Note: the PDK is modified. The flow below ran on ASAP7 with modified .lib files, in which the cells' delays, pin capacitances and power were randomly rescaled. The results are therefore not those of the original ASAP7. The other PDK files (.lef, .gds, wire RC) are unchanged.

`config.mk`:
```
export PLATFORM = asap7
export DESIGN_NAME = ppu_mode_scheduler_flat
export DESIGN_NICKNAME = d
export VERILOG_FILES = /design/src/rtl/ppu_pkg.sv /design/src/rtl/ppu_mode_scheduler_if.sv /design/src/rtl/ppu_dot_counter.sv /design/src/rtl/ppu_mode_scheduler.sv /design/src/flat_wrapper.sv
export SDC_FILE = /design/constraint.sdc
export NUM_CORES = 1
export LEC_CHECK = 0
export BC_NLDM_LIB_FILES = /design/modified/asap7sc7p5t_AO_RVT_FF_nldm_211120.lib /design/modified/asap7sc7p5t_INVBUF_RVT_FF_nldm_220122.lib /design/modified/asap7sc7p5t_OA_RVT_FF_nldm_211120.lib /design/modified/asap7sc7p5t_SIMPLE_RVT_FF_nldm_211120.lib /design/modified/asap7sc7p5t_SEQ_RVT_FF_nldm_220123.lib
export BUFFER_PORTS_ARGS = -buffer_cell BUFx4_ASAP7_75t_R
export CAP_MARGIN = 40
export CORE_MARGIN = 2.5
export CORE_UTILIZATION = 45
export CORNER = BC
export DETAILED_ROUTE_END_ITERATION = 10
export PLACE_DENSITY = 0.68
export SYNTH_ARGS = -nofsm -noshare
export SYNTH_HDL_FRONTEND = slang
export SYNTH_HIERARCHICAL = 1
export SYNTH_MINIMUM_KEEP_SIZE = 0
export SYNTH_SLANG_ARGS = --single-unit
```
`constraint.sdc`:
```
# times in ps, capacitances in fF
create_clock -name clk -period 1280 [get_ports clk]
set_clock_uncertainty 20 [all_clocks]
set_input_delay 128 -clock clk [delete_from_list [all_inputs] [get_ports clk]]
set_output_delay 128 -clock clk [all_outputs]
set_load 1 [all_outputs]
```
`src/rtl/ppu_pkg.sv`:
```
// Shared PPU timing constants and the STAT mode encoding used by the
// line/mode scheduler and its dot counter.
package ppu_pkg;

    typedef enum logic [1:0] {
        PPU_HBLANK = 2'd0,
        PPU_VBLANK = 2'd1,
        PPU_OAM    = 2'd2,
        PPU_XFER   = 2'd3
    } ppu_mode_t;

    localparam int DOTS_PER_LINE   = 456;
    localparam int VISIBLE_LINES   = 144;
    localparam int TOTAL_LINES     = 154;
    localparam int MODE2_DOTS      = 80;
    localparam int MODE3_MAX_DOTS  = 289;
    localparam int LY153_QUIRK_DOT = 4;

endpackage

```
`src/rtl/ppu_mode_scheduler_if.sv`:
```
// Start/done pulse pair between the mode scheduler and the OAM search /
// pixel transfer engines.
interface ppu_mode_scheduler_if;
    // Each start is a one-clk pulse launching its engine; the engine answers
    // with a one-clk done pulse. There is no back-pressure: a done pulse
    // outside the matching mode is dropped, and a late one is tolerated.
    logic mode2_start;
    logic mode2_done;
    logic mode3_start;
    logic mode3_done;

    modport master (output mode2_start, output mode3_start,
                    input  mode2_done,  input  mode3_done);
    modport slave  (input  mode2_start, input  mode3_start,
                    output mode2_done,  output mode3_done);
endinterface

```
`src/rtl/ppu_dot_counter.sv`:
```
// Dot-within-line and line counters; exposes next-state values and the
// line wrap strobe so the scheduler can react in the same clk.
module ppu_dot_counter
    import ppu_pkg::*;
(
    input  logic       clk,
    input  logic       rst,
    input  logic       clear,
    input  logic       adv,
    output logic [8:0] dot,
    output logic [8:0] dot_nxt,
    output logic [7:0] ly_nxt,
    output logic       line_wrap
);

    localparam logic [8:0] LAST_DOT = 9'(DOTS_PER_LINE - 1);
    localparam logic [7:0] LAST_LY  = 8'(TOTAL_LINES - 1);

    logic [7:0] ly_q;

    always_comb begin
        line_wrap = adv && (dot == LAST_DOT);
        dot_nxt   = dot;
        ly_nxt    = ly_q;
        if (clear) begin
            dot_nxt = '0;
            ly_nxt  = '0;
        end else if (line_wrap) begin
            dot_nxt = '0;
            ly_nxt  = (ly_q == LAST_LY) ? 8'd0 : ly_q + 8'd1;
        end else if (adv) begin
            dot_nxt = dot + 9'd1;
        end
    end

    always_ff @(posedge clk) begin
        if (rst) begin
            dot  <= '0;
            ly_q <= '0;
        end else begin
            dot  <= dot_nxt;
            ly_q <= ly_nxt;
        end
    end

endmodule

```
`src/rtl/ppu_mode_scheduler.sv`:
```
// Per-dot PPU line/mode sequencer: STAT mode FSM, engine launch, LYC compare
// and STAT/VBlank interrupts. Optional macro PPU_LY153_QUIRK_EN.
module ppu_mode_scheduler
    import ppu_pkg::*;
(
    input  logic                        clk,
    input  logic                        rst,
    input  logic                        dot_en,
    input  logic                        lcd_en,
    input  logic [7:0]                  lyc,
    input  logic [3:0]                  stat_sel,
    ppu_mode_scheduler_if.master        eng,
    output logic [1:0]                  mode,
    output logic [7:0]                  ly,
    output logic [8:0]                  dot,
    output logic                        lyc_match,
    output logic                        stat_irq,
    output logic                        vblank_irq,
    output logic                        overrun
);

    localparam logic [1:0] S_HBLANK = PPU_HBLANK;
    localparam logic [1:0] S_VBLANK = PPU_VBLANK;
    localparam logic [1:0] S_OAM    = PPU_OAM;
    localparam logic [1:0] S_XFER   = PPU_XFER;
    localparam logic [8:0] XFER_DOT = 9'(MODE2_DOTS);
    localparam logic [8:0] END_DOT  = 9'(MODE2_DOTS + MODE3_MAX_DOTS);
    localparam logic [7:0] VIS_LY   = 8'(VISIBLE_LINES);

    logic       running, running_nxt;
    logic       m2_latch, latch_nxt;
    logic       stat_line, stat_line_nxt;
    logic [1:0] mode_nxt;
    logic       m2s_nxt, m3s_nxt, vb_nxt, ovr_nxt, lyc_match_nxt;
    logic [7:0] ly_nxt, ly_rep_nxt;
    logic [8:0] dot_nxt;
    logic       adv, line_wrap;

    assign adv = lcd_en && dot_en && running;

    ppu_dot_counter u_dot_counter (
        .clk       (clk),
        .rst       (rst),
        .clear     (!lcd_en),
        .adv       (adv),
        .dot       (dot),
        .dot_nxt   (dot_nxt),
        .ly_nxt    (ly_nxt),
        .line_wrap (line_wrap)
    );

    always_comb begin
        mode_nxt    = mode;
        running_nxt = running;
        latch_nxt   = m2_latch;
        m2s_nxt     = 1'b0;
        m3s_nxt     = 1'b0;
        vb_nxt      = 1'b0;
        ovr_nxt     = overrun;
        if (!lcd_en) begin
            mode_nxt    = S_HBLANK;
            running_nxt = 1'b0;
            latch_nxt   = 1'b0;
        end else if (!running) begin
            if (dot_en) begin
                running_nxt = 1'b1;
                mode_nxt    = S_OAM;
                m2s_nxt     = 1'b1;
                latch_nxt   = 1'b0;
            end
        end else if (line_wrap) begin
            // A done pulse coinciding with the wrap belongs to the old line.
            latch_nxt = 1'b0;
            if (ly_nxt < VIS_LY) begin
                mode_nxt = S_OAM;
                m2s_nxt  = 1'b1;
            end else if (ly_nxt == VIS_LY) begin
                mode_nxt = S_VBLANK;
                vb_nxt   = 1'b1;
            end
        end else begin
            case (mode)
                S_OAM: begin
                    if (eng.mode2_done) latch_nxt = 1'b1;
                    if (adv && dot_nxt == END_DOT) begin
                        mode_nxt = S_HBLANK;
                        ovr_nxt  = 1'b1;
                    end else if (m2_latch && dot_nxt >= XFER_DOT) begin
                        mode_nxt = S_XFER;
                        m3s_nxt  = 1'b1;
                    end else if (adv && dot_nxt == XFER_DOT) begin
                        ovr_nxt  = 1'b1;
                    end
                end
                S_XFER: begin
                    if (eng.mode3_done) begin
                        mode_nxt = S_HBLANK;
                    end else if (adv && dot_nxt == END_DOT) begin
                        mode_nxt = S_HBLANK;
                        ovr_nxt  = 1'b1;
                    end
                end
                default: ;
            endcase
        end

`ifdef PPU_LY153_QUIRK_EN
        ly_rep_nxt = (ly_nxt == 8'(TOTAL_LINES - 1) && dot_nxt >= 9'(LY153_QUIRK_DOT))
                     ? 8'd0 : ly_nxt;
`else
        ly_rep_nxt = ly_nxt;
`endif
        lyc_match_nxt = lcd_en && (ly_rep_nxt == lyc);
        stat_line_nxt = running_nxt &&
                        ((stat_sel[0] && mode_nxt == S_HBLANK) ||
                         (stat_sel[1] && mode_nxt == S_VBLANK) ||
                         (stat_sel[2] && mode_nxt == S_OAM)    ||
                         (stat_sel[3] && lyc_match_nxt));
    end

    always_ff @(posedge clk) begin
        if (rst) begin
            mode            <= S_HBLANK;
            running         <= 1'b0;
            m2_latch        <= 1'b0;
            stat_line       <= 1'b0;
            ly              <= '0;
            lyc_match       <= 1'b0;
            stat_irq        <= 1'b0;
            vblank_irq      <= 1'b0;
            overrun         <= 1'b0;
            eng.mode2_start <= 1'b0;
            eng.mode3_start <= 1'b0;
        end else begin
            mode            <= mode_nxt;
            running         <= running_nxt;
            m2_latch        <= latch_nxt;
            stat_line       <= stat_line_nxt;
            ly              <= ly_rep_nxt;
            lyc_match       <= lyc_match_nxt;
            stat_irq        <= stat_line_nxt && !stat_line;
            vblank_irq      <= vb_nxt;
            overrun         <= ovr_nxt;
            eng.mode2_start <= m2s_nxt;
            eng.mode3_start <= m3s_nxt;
        end
    end

endmodule
```
`src/flat_wrapper.sv`:
```
// flat-port wrapper written by rule: the top's interface ports become plain ports
module ppu_mode_scheduler_flat import ppu_pkg::*;
  (clk, rst, dot_en, lcd_en, lyc, stat_sel, mode, ly, dot, lyc_match, stat_irq, vblank_irq, overrun, eng_mode2_start, eng_mode3_start, eng_mode2_done, eng_mode3_done);
  ppu_mode_scheduler_if eng_i ();
  input  logic clk;
  input  logic rst;
  input  logic dot_en;
  input  logic lcd_en;
  input  logic [7:0] lyc;
  input  logic [3:0] stat_sel;
  output logic [1:0] mode;
  output logic [7:0] ly;
  output logic [8:0] dot;
  output logic lyc_match;
  output logic stat_irq;
  output logic vblank_irq;
  output logic overrun;
  output wire logic [$bits(eng_i.mode2_start)-1:0] eng_mode2_start;
  output wire logic [$bits(eng_i.mode3_start)-1:0] eng_mode3_start;
  input wire logic [$bits(eng_i.mode2_done)-1:0] eng_mode2_done;
  input wire logic [$bits(eng_i.mode3_done)-1:0] eng_mode3_done;
  assign eng_mode2_start = eng_i.mode2_start;
  assign eng_mode3_start = eng_i.mode3_start;
  assign eng_i.mode2_done = eng_mode2_done;
  assign eng_i.mode3_done = eng_mode3_done;
  ppu_mode_scheduler u_core (.clk(clk), .rst(rst), .dot_en(dot_en), .lcd_en(lcd_en), .lyc(lyc), .stat_sel(stat_sel), .eng(eng_i), .mode(mode), .ly(ly), .dot(dot), .lyc_match(lyc_match), .stat_irq(stat_irq), .vblank_irq(vblank_irq), .overrun(overrun));
endmodule
```
`asap7_excerpts/config.mk`:
```
# Some lines of asap7/config.mk
# The design's config.mk overrides what is set with ?=.
export DONT_USE_CELLS          = *x1p*_ASAP7* *xp*_ASAP7*
export DONT_USE_CELLS          += SDF* ICG*
export MIN_ROUTING_LAYER       ?= M2
export MIN_CLK_ROUTING_LAYER   ?= M4
export MAX_ROUTING_LAYER       ?= M7
```
`asap7_excerpts/tech.lef`:
```
# Some lines of asap7/lef/asap7_tech_1x_201209.lef
LAYER M2
  TYPE ROUTING ;
  DIRECTION HORIZONTAL ;
  WIDTH 0.018 ;
  PITCH 0.045 0.036 ;
END M2
LAYER M3
  TYPE ROUTING ;
  DIRECTION VERTICAL ;
  PITCH 0.036 ;
  WIDTH 0.018 ;
END M3
LAYER M4
  TYPE ROUTING ;
  DIRECTION HORIZONTAL ;
  PITCH 0.048 ;
  WIDTH 0.024 ;
END M4
LAYER M5
  TYPE ROUTING ;
  DIRECTION VERTICAL ;
  PITCH 0.048 ;
  WIDTH 0.024 ;
END M5
LAYER M6
  TYPE ROUTING ;
  DIRECTION HORIZONTAL ;
  PITCH 0.064 ;
  WIDTH 0.032 ;
END M6
LAYER M7
  TYPE ROUTING ;
  DIRECTION VERTICAL ;
  PITCH 0.064 ;
  WIDTH 0.032 ;
  TYPE ROUTING ;
  DIRECTION VERTICAL ;
END M7
# Some lines of asap7/lef/asap7sc7p5t_28_R_1x_220121a.lef
SITE asap7sc7p5t
  CLASS CORE ;
  SIZE 0.054 BY 0.270 ;
END asap7sc7p5t
```
`asap7_excerpts/setRC.tcl`:
```
# Some lines of asap7/setRC.tcl
# Resistance in kohm and capacitance in fF, per um of wire. Final timing uses extracted values instead.
set_layer_rc -layer M2 -resistance 4.62311E-02 -capacitance 1.84542E-01
set_layer_rc -layer M3 -resistance 3.63251E-02 -capacitance 1.53955E-01
set_layer_rc -layer M4 -resistance 2.03083E-02 -capacitance 1.89434E-01
set_layer_rc -layer M5 -resistance 1.93005E-02 -capacitance 1.71593E-01
set_layer_rc -layer M6 -resistance 1.18619E-02 -capacitance 1.76146E-01
set_layer_rc -layer M7 -resistance 1.25311E-02 -capacitance 1.47030E-01
set_wire_rc -signal -resistance 3.23151E-02 -capacitance 1.73323E-01
set_wire_rc -clock -resistance 5.13971E-02 -capacitance 1.44549E-01
```
`asap7_excerpts/modified/cells.lib`:
```
/* Modified .lib (not the original ASAP7 values) */
/* Excerpt of the modified library that the flow read. Cells: for some kinds of gate, the type with
   the most instances after synthesis of the first run. Some cells of the worst setup path after
   layout of the first run are included. Some of that path's arcs have their delay table, with only
   the index points near the path's slews and loads. Of an arc's conditions, only those that set its
   delay on the path are kept. Further tables are examples, with their first few index points only.
   All files have the units and conditions of the first. Everything else is left out. */
/* /design/modified/asap7sc7p5t_AO_RVT_FF_nldm_211120.lib (modified) */
library (asap7sc7p5t_AO_RVT_FF_nldm_211120) {
  delay_model : table_lookup;
  capacitive_load_unit (1,ff);
  leakage_power_unit : "1pW";
  time_unit : "1ps";
  voltage_unit : "1V";
  input_threshold_pct_fall : 50;
  input_threshold_pct_rise : 50;
  nom_voltage : 0.77;
  output_threshold_pct_fall : 50;
  output_threshold_pct_rise : 50;
  slew_lower_threshold_pct_fall : 10;
  slew_lower_threshold_pct_rise : 10;
  slew_upper_threshold_pct_fall : 90;
  slew_upper_threshold_pct_rise : 90;
  lu_table_template (delay_template_7x7_x1) {
    variable_1 : input_net_transition;
    variable_2 : total_output_net_capacitance;
  }
  cell (AO21x1_ASAP7_75t_R) {
    area : 0.08748;
    leakage_power () {
      value : 63.9718;
    }
    pin (Y) {
      direction : output;
      function : "(A1 * A2) + (B)";
    }
    pin (A1) {
      direction : input;
      capacitance : 0.613808;
    }
    pin (A2) {
      direction : input;
      capacitance : 0.627831;
    }
    pin (B) {
      direction : input;
      capacitance : 0.628118;
    }
  }
  cell (AOI221x1_ASAP7_75t_R) {
    area : 0.20412;
    pin (Y) {
      direction : output;
      function : "(!A1 * !B1 * !C) + (!A1 * !B2 * !C) + (!A2 * !B1 * !C) + (!A2 * !B2 * !C)";
      timing () {
        related_pin : "B1";
        timing_sense : negative_unate;
        timing_type : combinational;
        when : "(A1 * !A2 * B2 * !C)";
        cell_rise (delay_template_7x7_x1) {
          index_1 ("20, 40");
          index_2 ("1.44, 2.88, 5.76");
          values ( \
            "17.9372, 24.376, 36.8732", \
            "21.5857, 29.0889, 42.3437" \
          );
        }
      }
    }
    pin (A1) {
      direction : input;
      capacitance : 0.965906;
    }
    pin (A2) {
      direction : input;
      capacitance : 0.920412;
    }
    pin (B1) {
      direction : input;
      capacitance : 0.968277;
    }
    pin (B2) {
      direction : input;
      capacitance : 0.927826;
    }
    pin (C) {
      direction : input;
      capacitance : 0.943808;
    }
  }
}
/* /design/modified/asap7sc7p5t_INVBUF_RVT_FF_nldm_220122.lib (modified) */
library (asap7sc7p5t_INVBUF_RVT_FF_nldm_211120) {
  lu_table_template (delay_template_7x7_x1) {
    variable_1 : input_net_transition;
    variable_2 : total_output_net_capacitance;
  }
  power_lut_template (power_template_7x7_x1) {
    variable_1 : input_transition_time;
    variable_2 : total_output_net_capacitance;
  }
  cell (BUFx2_ASAP7_75t_R) {
    area : 0.0729;
    leakage_power () {
      value : 48.708;
    }
    pin (Y) {
      direction : output;
      function : "A";
    }
    pin (A) {
      direction : input;
      capacitance : 0.738614;
    }
  }
  cell (BUFx4_ASAP7_75t_R) {
    area : 0.10206;
    pin (Y) {
      direction : output;
      function : "A";
      timing () {
        related_pin : "A";
        timing_sense : positive_unate;
        timing_type : combinational;
        cell_rise (delay_template_7x7_x1) {
          index_1 ("5, 10");
          index_2 ("2.88, 5.76, 11.52, 23.04");
          values ( \
            "27.2715, 31.3258, 38.1629, 50.4929", \
            "29.6292, 33.7806, 40.6795, 52.9796" \
          );
        }
      }
    }
    pin (A) {
      direction : input;
      capacitance : 0.744916;
    }
  }
  cell (INVx1_ASAP7_75t_R) {
    area : 0.04374;
    leakage_power () {
      value : 26.4191;
    }
    pin (Y) {
      direction : output;
      function : "!A";
      timing () {
        related_pin : "A";
        timing_sense : negative_unate;
        timing_type : combinational;
        cell_fall (delay_template_7x7_x1) {
          index_1 ("40, 80");
          index_2 ("1.44, 2.88, 5.76");
          values ( \
            "19.9156, 28.6023, 41.6923", \
            "25.2832, 36.7521, 54.5092" \
          );
        }
      }
      internal_power () {
        related_pin : "A";
        rise_power (power_template_7x7_x1) {
          index_1 ("5, 10, 20");
          index_2 ("0.72, 1.44, 2.88");
          values ( \
            "0.213876, 0.220273, 0.225521", \
            "0.205926, 0.209776, 0.213672", \
            "0.208703, 0.210207, 0.211462" \
          );
        }
      }
    }
    pin (A) {
      direction : input;
      capacitance : 0.711065;
    }
  }
}
/* /design/modified/asap7sc7p5t_OA_RVT_FF_nldm_211120.lib (modified) */
library (asap7sc7p5t_OA_RVT_FF_nldm_211120) {
  lu_table_template (delay_template_7x7_x1) {
    variable_1 : input_net_transition;
    variable_2 : total_output_net_capacitance;
  }
  cell (OA21x2_ASAP7_75t_R) {
    area : 0.10206;
    leakage_power () {
      value : 60.3804;
    }
    pin (Y) {
      direction : output;
      function : "(A1 * B) + (A2 * B)";
    }
    pin (A1) {
      direction : input;
      capacitance : 0.810048;
    }
    pin (A2) {
      direction : input;
      capacitance : 0.849522;
    }
    pin (B) {
      direction : input;
      capacitance : 0.833581;
    }
  }
  cell (OAI21x1_ASAP7_75t_R) {
    area : 0.11664;
    pin (Y) {
      direction : output;
      function : "(!A1 * !A2) + (!B)";
      timing () {
        related_pin : "A2";
        timing_sense : negative_unate;
        timing_type : combinational;
        cell_rise (delay_template_7x7_x1) {
          index_1 ("20, 40");
          index_2 ("0.72, 1.44, 2.88");
          values ( \
            "19.9699, 24.0599, 31.6005", \
            "24.9468, 29.9413, 38.6782" \
          );
        }
      }
    }
    pin (A1) {
      direction : input;
      capacitance : 1.62337;
    }
    pin (A2) {
      direction : input;
      capacitance : 1.41339;
    }
    pin (B) {
      direction : input;
      capacitance : 1.80635;
    }
  }
}
/* /design/modified/asap7sc7p5t_SIMPLE_RVT_FF_nldm_211120.lib (modified) */
library (asap7sc7p5t_SIMPLE_RVT_FF_nldm_250407) {
  lu_table_template (delay_template_7x7) {
    variable_1 : input_net_transition;
    variable_2 : total_output_net_capacitance;
  }
  power_lut_template (power_template_7x7) {
    variable_1 : input_transition_time;
    variable_2 : total_output_net_capacitance;
  }
  cell (AND2x2_ASAP7_75t_R) {
    area : 0.08748;
    cell_leakage_power : 53.0059;
    leakage_power () {
      value : 53.0059;
    }
    pin (Y) {
      direction : output;
      function : "(A * B)";
      internal_power () {
        related_pin : "B";
        rise_power (power_template_7x7) {
          index_1 ("5, 10");
          index_2 ("1.44, 2.88, 5.76");
          values ( \
            "0.664095, 0.686272, 0.707617", \
            "0.654053, 0.673438, 0.696943" \
          );
        }
      }
    }
    pin (A) {
      direction : input;
      capacitance : 0.610769;
    }
    pin (B) {
      direction : input;
      capacitance : 0.623172;
    }
  }
  cell (AND3x1_ASAP7_75t_R) {
    area : 0.08748;
    pin (Y) {
      direction : output;
      function : "(A * B * C)";
      timing () {
        related_pin : "C";
        timing_sense : positive_unate;
        timing_type : combinational;
        cell_rise (delay_template_7x7) {
          index_1 ("20, 40");
          index_2 ("2.88, 5.76, 11.52");
          values ( \
            "38.8565, 50.7861, 73.5214", \
            "41.6516, 53.7655, 76.6073" \
          );
        }
      }
    }
    pin (A) {
      direction : input;
      capacitance : 0.705588;
    }
    pin (B) {
      direction : input;
      capacitance : 0.661443;
    }
    pin (C) {
      direction : input;
      capacitance : 0.69705;
    }
  }
  cell (NAND2x1_ASAP7_75t_R) {
    area : 0.08748;
    cell_leakage_power : 57.688;
    leakage_power () {
      value : 57.688;
    }
    pin (Y) {
      direction : output;
      function : "(!A) + (!B)";
      timing () {
        related_pin : "A";
        timing_sense : negative_unate;
        timing_type : combinational;
        cell_rise (delay_template_7x7) {
          index_1 ("5, 10");
          index_2 ("0.72, 1.44");
          values ( \
            "11.4773, 14.4407", \
            "13.9031, 16.8841" \
          );
        }
      }
    }
    pin (A) {
      direction : input;
      capacitance : 1.44583;
    }
    pin (B) {
      direction : input;
      capacitance : 1.44794;
    }
  }
  cell (NOR2x1_ASAP7_75t_R) {
    area : 0.08748;
    cell_leakage_power : 33.0285;
    leakage_power () {
      value : 33.0285;
    }
    pin (Y) {
      direction : output;
      function : "(!A * !B)";
    }
    pin (A) {
      direction : input;
      capacitance : 1.61237;
    }
    pin (B) {
      direction : input;
      capacitance : 1.6342;
    }
  }
  cell (NOR3x2_ASAP7_75t_R) {
    area : 0.2916;
    pin (Y) {
      direction : output;
      function : "(!A * !B * !C)";
      timing () {
        related_pin : "B";
        timing_sense : negative_unate;
        timing_type : combinational;
        cell_fall (delay_template_7x7) {
          index_1 ("80, 160");
          index_2 ("1.44, 2.88, 5.76");
          values ( \
            "26.263, 30.8292, 38.5719", \
            "35.0568, 40.8539, 50.9375" \
          );
        }
      }
    }
    pin (A) {
      direction : input;
      capacitance : 4.2927;
    }
    pin (B) {
      direction : input;
      capacitance : 4.19645;
    }
    pin (C) {
      direction : input;
      capacitance : 3.89518;
    }
  }
  cell (OR4x1_ASAP7_75t_R) {
    area : 0.10206;
    cell_leakage_power : 49.1689;
    leakage_power () {
      value : 49.1689;
    }
    pin (Y) {
      direction : output;
      function : "(A) + (B) + (C) + (D)";
    }
    pin (A) {
      direction : input;
      capacitance : 0.886856;
    }
    pin (B) {
      direction : input;
      capacitance : 0.828421;
    }
    pin (C) {
      direction : input;
      capacitance : 0.826651;
    }
    pin (D) {
      direction : input;
      capacitance : 0.851098;
    }
  }
  cell (OR5x1_ASAP7_75t_R) {
    area : 0.11664;
    pin (Y) {
      direction : output;
      function : "(A) + (B) + (C) + (D) + (E)";
      timing () {
        related_pin : "E";
        timing_sense : positive_unate;
        timing_type : combinational;
        cell_fall (delay_template_7x7) {
          index_1 ("10, 20, 40, 80");
          index_2 ("1.44, 2.88, 5.76");
          values ( \
            "47.5849, 54.5026, 65.8853", \
            "49.5371, 56.4452, 67.8108", \
            "52.7431, 59.6583, 71.0662", \
            "56.9101, 64.0328, 75.6032" \
          );
        }
      }
    }
    pin (A) {
      direction : input;
      capacitance : 0.765909;
    }
    pin (B) {
      direction : input;
      capacitance : 0.705345;
    }
    pin (C) {
      direction : input;
      capacitance : 0.70264;
    }
    pin (D) {
      direction : input;
      capacitance : 0.703188;
    }
    pin (E) {
      direction : input;
      capacitance : 0.758226;
    }
  }
  cell (XNOR2x2_ASAP7_75t_R) {
    area : 0.16038;
    cell_leakage_power : 120.405;
    leakage_power () {
      value : 120.405;
    }
    pin (Y) {
      direction : output;
      function : "(A * B) + (!A * !B)";
      timing () {
        related_pin : "A";
        timing_sense : non_unate;
        timing_type : combinational;
        cell_rise (delay_template_7x7) {
          index_1 ("5, 10");
          index_2 ("1.44, 2.88");
          values ( \
            "38.5677, 42.785", \
            "40.7167, 44.9441" \
          );
        }
      }
    }
    pin (A) {
      direction : input;
      capacitance : 1.27704;
    }
    pin (B) {
      direction : input;
      capacitance : 1.19692;
    }
  }
}
/* /design/modified/asap7sc7p5t_SEQ_RVT_FF_nldm_220123.lib (modified) */
library (asap7sc7p5t_SEQ_RVT_FF_nldm_220123) {
  lu_table_template (delay_template_7x7) {
    variable_1 : input_net_transition;
    variable_2 : total_output_net_capacitance;
  }
  power_lut_template (passive_power_template_7x1) {
    variable_1 : input_transition_time;
  }
  cell (DFFHQNx1_ASAP7_75t_R) {
    area : 0.2916;
    leakage_power () {
      value : 111.517;
    }
    pin (QN) {
      direction : output;
      function : "IQN";
      timing () {
        related_pin : "CLK";
        timing_sense : non_unate;
        timing_type : rising_edge;
        cell_rise (delay_template_7x7) {
          index_1 ("5, 10, 20");
          index_2 ("0.72, 1.44, 2.88");
          values ( \
            "33.7549, 37.0862, 42.5329", \
            "35.3278, 38.6193, 44.0722", \
            "37.8917, 41.225, 46.6707" \
          );
        }
      }
    }
    pin (CLK) {
      direction : input;
      capacitance : 0.600311;
      internal_power () {
        when : "(!D * !QN)";
        fall_power (passive_power_template_7x1) {
          index_1 ("5, 10");
          values ( \
            "1.24819, 1.23812" \
          );
        }
      }
    }
    pin (D) {
      direction : input;
      capacitance : 0.714552;
    }
    ff (IQN,IQNN) {
      clocked_on : "CLK";
      next_state : "!D";
    }
  }
}
```
Results with the modified .lib:
# --- The excerpt's cells in the synthesized netlist of the first run ---
synth_cells_by_type:
  columns: ["cell", "n", "total_area_um2"]
  rows:
  - ["INVx1", 45, 1.968]
  - ["DFFHQNx1", 36, 10.498]
  - ["AND2x2", 29, 2.537]
  - ["OR4x1", 12, 1.225]
  - ["AND3x1", 12, 1.050]
  - ["XNOR2x2", 11, 1.764]
  - ["NOR2x1", 10, 0.875]
  - ["OA21x2", 8, 0.816]
  - ["NAND2x1", 7, 0.612]
  - ["AO21x1", 6, 0.525]
  - ["OAI21x1", 4, 0.467]
  - ["OR5x1", 4, 0.467]
  - ["BUFx2", 4, 0.292]
  - ["NOR3x2", 1, 0.292]
  - ["AOI221x1", 1, 0.204]
  - ["types not in the excerpt (27)", 72, 8.179]
  - ["all cells", 262, 31.770]

# --- Worst setup path after layout of the first run, arc by arc ---
# Loads are pin plus wire capacitance. Wire resistance can move a delay away from a plain table lookup.
layout_launch:
  kind: "input to register"
  port_arrival_ps: 128.0
layout_arcs:
  columns: ["cell", "arc", "edge_in_out", "input_wire_delay_ps", "input_transition_ps", "fanout", "load_cap_fF", "arc_delay_ps"]
  rows:
  - ["BUFx4", "A to Y", "rise to rise", 0.1, 0.3, 11, 10.90, 34.2]
  - ["AND3x1", "C to Y", "rise to rise", 1.0, 34.7, 4, 3.67, 44.0]
  - ["INVx1", "A to Y", "rise to fall", 0.4, 40.4, 4, 3.57, 31.7]
  - ["OR3x2", "B to Y", "fall to fall", 0.3, 41.4, 5, 5.87, 52.8]
  - ["OR4x2", "D to Y", "fall to fall", 0.3, 29.7, 5, 6.57, 59.8]
  - ["OAI21x1", "A2 to Y", "fall to rise", 0.8, 35.4, 2, 1.49, 28.8]
  - ["AND3x1", "C to Y", "rise to rise", 0.1, 35.6, 8, 11.08, 73.4]
  - ["NOR3x2", "B to Y", "rise to fall", 0.9, 108.4, 2, 2.03, 31.4]
  - ["OR4x1", "D to Y", "fall to fall", 0.2, 33.6, 2, 1.96, 45.5]
  - ["OR5x1", "E to Y", "fall to fall", 0.1, 23.3, 2, 2.77, 56.4]
  - ["AOI221x1", "B1 to Y", "fall to rise", 0.2, 30.5, 2, 3.29, 28.5]
  - ["OR4x1", "C to Y", "rise to rise", 0.3, 63.3, 1, 0.79, 27.3]
  - ["AO22x2", "B2 to Y", "rise to rise", 0.1, 11.2, 2, 2.00, 21.3]
  - ["AND3x2", "B to Y", "rise to rise", 0.1, 12.6, 1, 0.76, 30.7]
layout_path_end:
  arrival_time_ps: 698.7
  required_time_ps: 1313.6
  setup_slack_ps: 614.9

Results with the modified .lib:
==> flow_metrics.env, run 1 <==
export IMPL_min_delay_start="u_core/stat_line"
export IMPL_viasPerCell=6.10
export IMPL_critPathSlowestCell="AND3x1"
export IMPL_rr_startpoint="u_core/running"
export IMPL_crit_chain="BUFx4, AND3x1, INVx1, OR3x2, OR4x2, OAI21x1, AND3x1, NOR3x2, OR4x1, OR5x1, AOI221x1, OR4x1, AO22x2, AND3x2"
export IMPL_dpl_cell_area_um2=37.3
export IMPL_use_m4=0.0216
export IMPL_yosysTopAreaCell="DFFHQNx1"
export IMPL_slew_headroom=0.602
export IMPL_wl_m2_um=271
export IMPL_io_pins=43
export IMPL_seq_area_frac_synth=0.330
export IMPL_worstRegToRegCells=14
export IMPL_wl_per_cell_um=1.75
export IMPL_intPower_uw=96.1
export IMPL_synth_ff_type="DFFHQNx1"
export IMPL_clk_path_buf_depth=2
export IMPL_dieWidth_um=13.4
export IMPL_core_um2=67.4
export IMPL_grt_util_m2=0.0932
export IMPL_setup_tns_ps=0
export IMPL_synth_area_top_cells="DFFHQNx1, AND2x2, INVx1"
export IMPL_synth_seq_cells=36
export IMPL_slew_violations=0
export IMPL_final_antenna_net_count=0
export IMPL_grt_total_usage=0.0435
export IMPL_max_freq_mhz=1500
export IMPL_dp_cells=358
export IMPL_dr_wl_m4_um=60
export IMPL_cts_resized_gates=0
export IMPL_critPathTopFamily="simple AND/OR/NAND/NOR gates"
export IMPL_grt_util_m3=0.0814
export IMPL_p_leak_nw=17.7
export IMPL_synthesis_instances=262
export IMPL_critPathCaptureType="flop"
export IMPL_ir_drop_mv=0.726
export IMPL_initial_core_util=0.472
export IMPL_drive_gt1_frac=0.454
export IMPL_place_hpwl_um=526
export IMPL_synthXorXnorAreaFrac=0.0858
export IMPL_hold_end="u_core/stat_irq"
export IMPL_drcViolationCount=0
export IMPL_slowest_delay_ps=73
export IMPL_pwr_density_cell_nw_per_um2=3130
export IMPL_area_growth_pct=19.7
export IMPL_start_kind="input pin"
export IMPL_rows=30
export IMPL_antenna_cells=0
export IMPL_synth_fp_nets=280
export IMPL_p_sw_uw=22.8
export IMPL_critPathBufInv=2
export IMPL_yosysTopAreaCellShare=0.330
export IMPL_pwr_share_seq=0.617
export IMPL_outcome="finished, final reports clean"
export IMPL_synth_simple_gate_area_share=0.368
export IMPL_setup_violations=0
export IMPL_synthAdderAreaFrac=0
export IMPL_clk_latency_ps=66
export IMPL_dr_wl_m3_um=283
export IMPL_rsz0062_at_grt="false"
export IMPL_grt_pass1_wl_um=1020
export IMPL_htree_levels=2
export IMPL_vias=2233
export IMPL_path_clk_slew_ps=45
export IMPL_crit_type="in -> reg"
export IMPL_async_flop_share=0
export IMPL_synth_comb_area_leader="simple AND/OR/NAND/NOR gates"
export IMPL_finalCritPeriodShare=0.520
export IMPL_nets=323
export IMPL_cts_setup_buffers=0
export IMPL_stdcell_area_um2=38.0
export IMPL_cts_buffers=5
export IMPL_synth_compound_area_share=0.117
export IMPL_cts_tree="done"
export IMPL_grt_ovfl_total=0
export IMPL_gp_congestion=0.534
export IMPL_dr_pass1_iters=3
export IMPL_busiest_layer="M2"
export IMPL_switching_share=0.192
export IMPL_period_needed_ps=665
export IMPL_cap_violations=0
export IMPL_io_buffers=42
export IMPL_rrSetupSlack_ps=623
export IMPL_r2r_end="u_core/stat_irq"
export IMPL_p_clk_frac=0.297
export IMPL_final_hold_viol_count=0
export IMPL_die_y_um=13.4
export IMPL_ys_warn_count=34
export IMPL_cts_root_buffer="BUFx2"
export IMPL_fin_ws_ps=615
export IMPL_clock_sinks=36
export IMPL_finalWirelength_um=640
export IMPL_arrival_ps=699
export IMPL_die_area_um2=180
export IMPL_grt_max_degree=17
export IMPL_critPathRequiredTime_ps=1314
export IMPL_hp_class="reg -> reg"
export IMPL_cts_hold_fix_buffers=0
export IMPL_fill_cells=379
export IMPL_worstMarginPinSlew_ps=127
export IMPL_worstPathMaxFanout=11
export IMPL_grt_pass1_vias=2159
export IMPL_drt_iter0_drc=42
export IMPL_holdPathStages=1
export IMPL_syn_avg_cell_area_um2=0.121
export IMPL_syn_area_um2=31.8
export IMPL_pre_cts_slack_ps=549
export IMPL_finalNonFillerCells=366
export IMPL_power_frac_comb=0.087
export IMPL_ys_types=42
routing by layer:
| metal | share of wire | vias up |
|---|---|---|
| M1 | - | 956 |
| M2 | 0.42 | 1162 |
| M3 | 0.44 | 91 |
| M4 | 0.094 | 24 |
| M5 | 0.039 | 0 |
| M6 | 0 | 0 |
| M7 | 0 | - |
cells by family after synthesis:
group,Yosys count
simple gates,117
buf+inv,60
flops,36
compound gates,32
xor+xnor,17
through the flow:
step	util	total power [mW]	hold WS, ps
finish	0.565	0.119	22.4
global route	0.565	0.121	24.4
CTS	0.565	0.120	23.1
detailed placement	0.553	0.0861	20.7
global placement	0.553	0.0861	21.1
floorplan	-	0.0827	19.6
sequential cells by signal, indices dropped and copies added, names as in the netlist:
name / cells
u_core/u_dot_counter/dot: 9
u_core/ly: 8
u_core/u_dot_counter/ly_q: 8
u_core/mode: 2
u_core/eng.mode2_start: 1
u_core/eng.mode3_start: 1
u_core/lyc_match: 1
u_core/m2_latch: 1
u_core/overrun: 1
u_core/running: 1
u_core/stat_irq: 1
u_core/stat_line: 1
u_core/vblank_irq: 1
placed cells by master, fill, tap and decap left out, types with 2 or more instances in the layout:
master / count
AND2x2: 29
AND3x1: 12
AND3x2: 2
AND4x1: 5
AND5x1: 4
AO21x1: 6
AOI22x1: 3
BUFx2: 5
BUFx4: 42
DFFHQNx1: 36
INVx1: 45
INVx2: 6
INVx4: 3
NAND2x1: 7
NOR2x1: 10
NOR3x1: 6
OA211x2: 4
OA21x2: 8
OAI21x1: 4
OR2x2: 9
OR3x1: 8
OR4x1: 12
OR4x2: 3
OR5x1: 4
XNOR2x2: 11
XOR2x2: 6
power groups by stage:
stage          combinational [mW]  clock (mW)  sequential (mW)
3_5_place_dp               0.0103           0           0.0758
4_1_cts                    0.0103      0.0359           0.0733
3_3_place_gp               0.0103           0           0.0758
2_1_floorplan             0.00693           0           0.0758
6_report                   0.0103      0.0353           0.0733
5_1_grt                    0.0106      0.0372           0.0735
worst max-delay path by stage:
stage | startpoint | endpoint | cells past startpoint
3_5_place_dp | lcd_en | u_core/stat_line | 14
2_1_floorplan | lcd_en | u_core/stat_irq | 15
4_1_cts | lcd_en | u_core/stat_irq | 14
5_1_grt | lcd_en | u_core/stat_irq | 14
3_3_place_gp | lcd_en | u_core/stat_line | 14
6_report | lcd_en | u_core/stat_irq | 14
worst reg2reg max path, stage delays in order (launching register included):
cell and delay [ps]:
DFFHQNx1 65, INVx4 27, AND3x1 47, INVx1 32
OR3x2 53, OR4x2 60, OAI21x1 30, AND3x1 74
NOR3x2 32, OR4x1 46, OR5x1 56, AOI221x1 29
OR4x1 28, AO22x2 21, AND3x2 31
cells in the mapped netlist (7+ instances only):
cell,number
AND2x2,29
AND3x1,12
DFFHQNx1,36
INVx1,45
NAND2x1,7
NOR2x1,10
OA21x2,8
OR2x2,9
OR3x1,8
OR4x1,12
XNOR2x2,11
cell type report:
| class | instances | area (µm²) | area share |
|---|---|---|---|
| Clock buffer | 6 | 0.598 | 0.0157 |
| Clock inverter | 2 | 0.175 | 0.00460 |
| Inverter | 54 | 2.60 | 0.0683 |
| Multi-Input combinational cell | 166 | 18.1 | 0.477 |
| Sequential cell | 36 | 10.5 | 0.276 |
| Tap cell | 60 | 1.75 | 0.0460 |
| Timing Repair Buffer | 42 | 4.29 | 0.113 |
Note: power is estimated with default switching activity, not from simulation.
==> run 2, diff against run 1 <==
Clock period 1280 ps to 645 ps, I/O delays scaled along.
Results with the modified .lib:
==> run 2 against run 1 <==
Against the previous run:
- hold slack got worse by 1.3 ps
- final cell count grew 0.55%
- clock power is 75% higher
- flip-flop and latch count unchanged
- via count rose by 0.54%
- critical path type is now reg -> reg
- critical endpoint unchanged
- largest cell class unchanged
- largest power group unchanged
==> flow_metrics.env, run 2 (synthesis results as in run 1) <==
export IMPL_outcome="finished, final reports clean"
export IMPL_drive_gt1_frac=0.455
export IMPL_crit_type="reg -> reg"
export IMPL_start_kind="flop"
export IMPL_finalCritPeriodShare=0.962
export IMPL_final_hold_viol_count=0
export IMPL_drcViolationCount=0
export IMPL_arrival_ps=657
export IMPL_grt_total_usage=0.0440
export IMPL_drt_iter0_drc=50
export IMPL_p_leak_nw=17.8
export IMPL_crit_chain="INVx4, AND3x1, INVx1, OR4x1, OR4x1, XNOR2x2, NOR2x1, NOR3x2, OR4x1, OR5x1, AOI221x1, OR4x1, AO22x2, AND3x2"
export IMPL_critPathBufInv=2
export IMPL_cap_violations=0
export IMPL_holdWs_ps=21.2
export IMPL_slowest_delay_ps=64
export IMPL_slew_violations=0
export IMPL_cts_buffers=5
export IMPL_core_um2=67.4
export IMPL_finalWirelength_um=640
export IMPL_max_freq_mhz=1610
export IMPL_clk_latency_ps=64
export IMPL_io_pins=43
export IMPL_die_area_um2=180
export IMPL_cts_tree="done"
export IMPL_wl_per_cell_um=1.74
export IMPL_top_register="u_core/u_dot_counter/dot"
export IMPL_rrSetupSlack_ps=24
export IMPL_cts_root_buffer="BUFx2"
export IMPL_grt_pass1_wl_um=1040
export IMPL_area_growth_pct=20.1
export IMPL_pwr_density_cell_nw_per_um2=5960
export IMPL_layout_common_cells="INVx1, BUFx4, DFFHQNx1"
export IMPL_critPathCaptureType="flop"
export IMPL_clk_path_buf_depth=2
export IMPL_rsz0062_at_grt="false"
export IMPL_cts_setup_buffers=0
export IMPL_setup_tns_ps=0
export IMPL_antenna_cells=0
export IMPL_crit_top_cell="OR4x1"
export IMPL_dieWidth_um=13.4
export IMPL_cts_resized_gates=0
export IMPL_rows=30
export IMPL_nets=326
export IMPL_hp_class="in -> reg"
export IMPL_final_common_cell="INVx1"
export IMPL_fill_cells=377
export IMPL_path_clk_slew_ps=39
export IMPL_initial_core_util=0.472
export IMPL_place_hpwl_um=538
export IMPL_slew_headroom=0.662
export IMPL_io_buffers=42
export IMPL_setup_violations=0
export IMPL_gp_congestion=0.562
export IMPL_clock_sinks=36
export IMPL_critPathSlowestCell="DFFHQNx1"
export IMPL_worstPathMaxFanout=6
export IMPL_die_y_um=13.4
export IMPL_final_antenna_net_count=0
export IMPL_critPathRequiredTime_ps=682
export IMPL_viasPerCell=6.10
export IMPL_grt_ovfl_total=0
export IMPL_seqCellArea_um2=10.5
export IMPL_critPathTopFamily="simple AND/OR/NAND/NOR gates"
export IMPL_period_needed_ps=621
export IMPL_worstMarginPinSlew_ps=108
export IMPL_dr_pass1_iters=4
export IMPL_multi_input_area_um2=18.1
export IMPL_ir_drop_mv=1.62
export IMPL_htree_levels=2
export IMPL_largestRegisters="u_core/u_dot_counter/dot (9), u_core/ly (8), u_core/u_dot_counter/ly_q (8)"
export IMPL_cts_hold_fix_buffers=0
export IMPL_vias=2245
export IMPL_grt_max_degree=16
export IMPL_grt_pass1_vias=2078
export IMPL_largest_reg_flops=9
==> run 2: changes by cell type in the layout (fill, tap and decap cells not counted), sizes merged <==
cell / before / now
BUF: 48 / 51
INV: 56 / 55
==> run 2: cell type report <==
type                    instances  share of cell area
clock buffers                   6              0.0157
clock inverters                 1             0.00115
flip-flops and latches         36               0.275
inverters                      54              0.0680
well taps                      60              0.0459
repair buffers                 45               0.119
multi-input cells             166               0.475
==> run 2: path summary, 6_finish.rpt <==
path                    start         endpoint  depth (start not counted)
max            u_core/running  u_core/stat_irq                         14
min                       rst   u_core/mode[1]                          2
min reg2reg  u_core/stat_line  u_core/stat_irq                          1
max reg2reg    u_core/running  u_core/stat_irq                         14
==> run 2: per-stage QoR <==
step | total power [mW] | instances | area (µm²) | setup WS (ps) | utilization
global route | 0.232 | 368 | 38.2 | 7.85 | 0.566
detailed placement | 0.171 | 361 | 37.5 | 19.8 | 0.557
global placement | 0.171 | 361 | 37.5 | 24.3 | 0.557
floorplan | 0.164 | 262 | 31.8 | 37.2 | -
finish | 0.228 | 368 | 38.2 | 24.2 | 0.566
CTS | 0.229 | 368 | 38.2 | 27.0 | 0.566
==> run 2: power by group <==
group          switching (mW)  internal [mW]
logic                 0.00924         0.0117
clock network          0.0303         0.0313
registers            0.000616          0.144
total                  0.0401          0.187
==> run 2: worst reg2reg max path, stage by stage (launching register included) <==
cell and delay, ps:
DFFHQNx1 64, INVx4 25, AND3x1 47, INVx1 32
OR4x1 52, OR4x1 50, XNOR2x2 51, NOR2x1 42
NOR3x2 23, OR4x1 44, OR5x1 56, AOI221x1 29
OR4x1 27, AO22x2 21, AND3x2 31
==> run 2: routing by layer <==
| layer | wire length, µm | track usage |
|---|---|---|
| M2 | 271 | 0.0966 |
| M3 | 278 | 0.0809 |
| M4 | 62 | 0.0223 |
| M5 | 28 | 0.0151 |
| M6 | 0 | 0 |
| M7 | 0 | 0 |
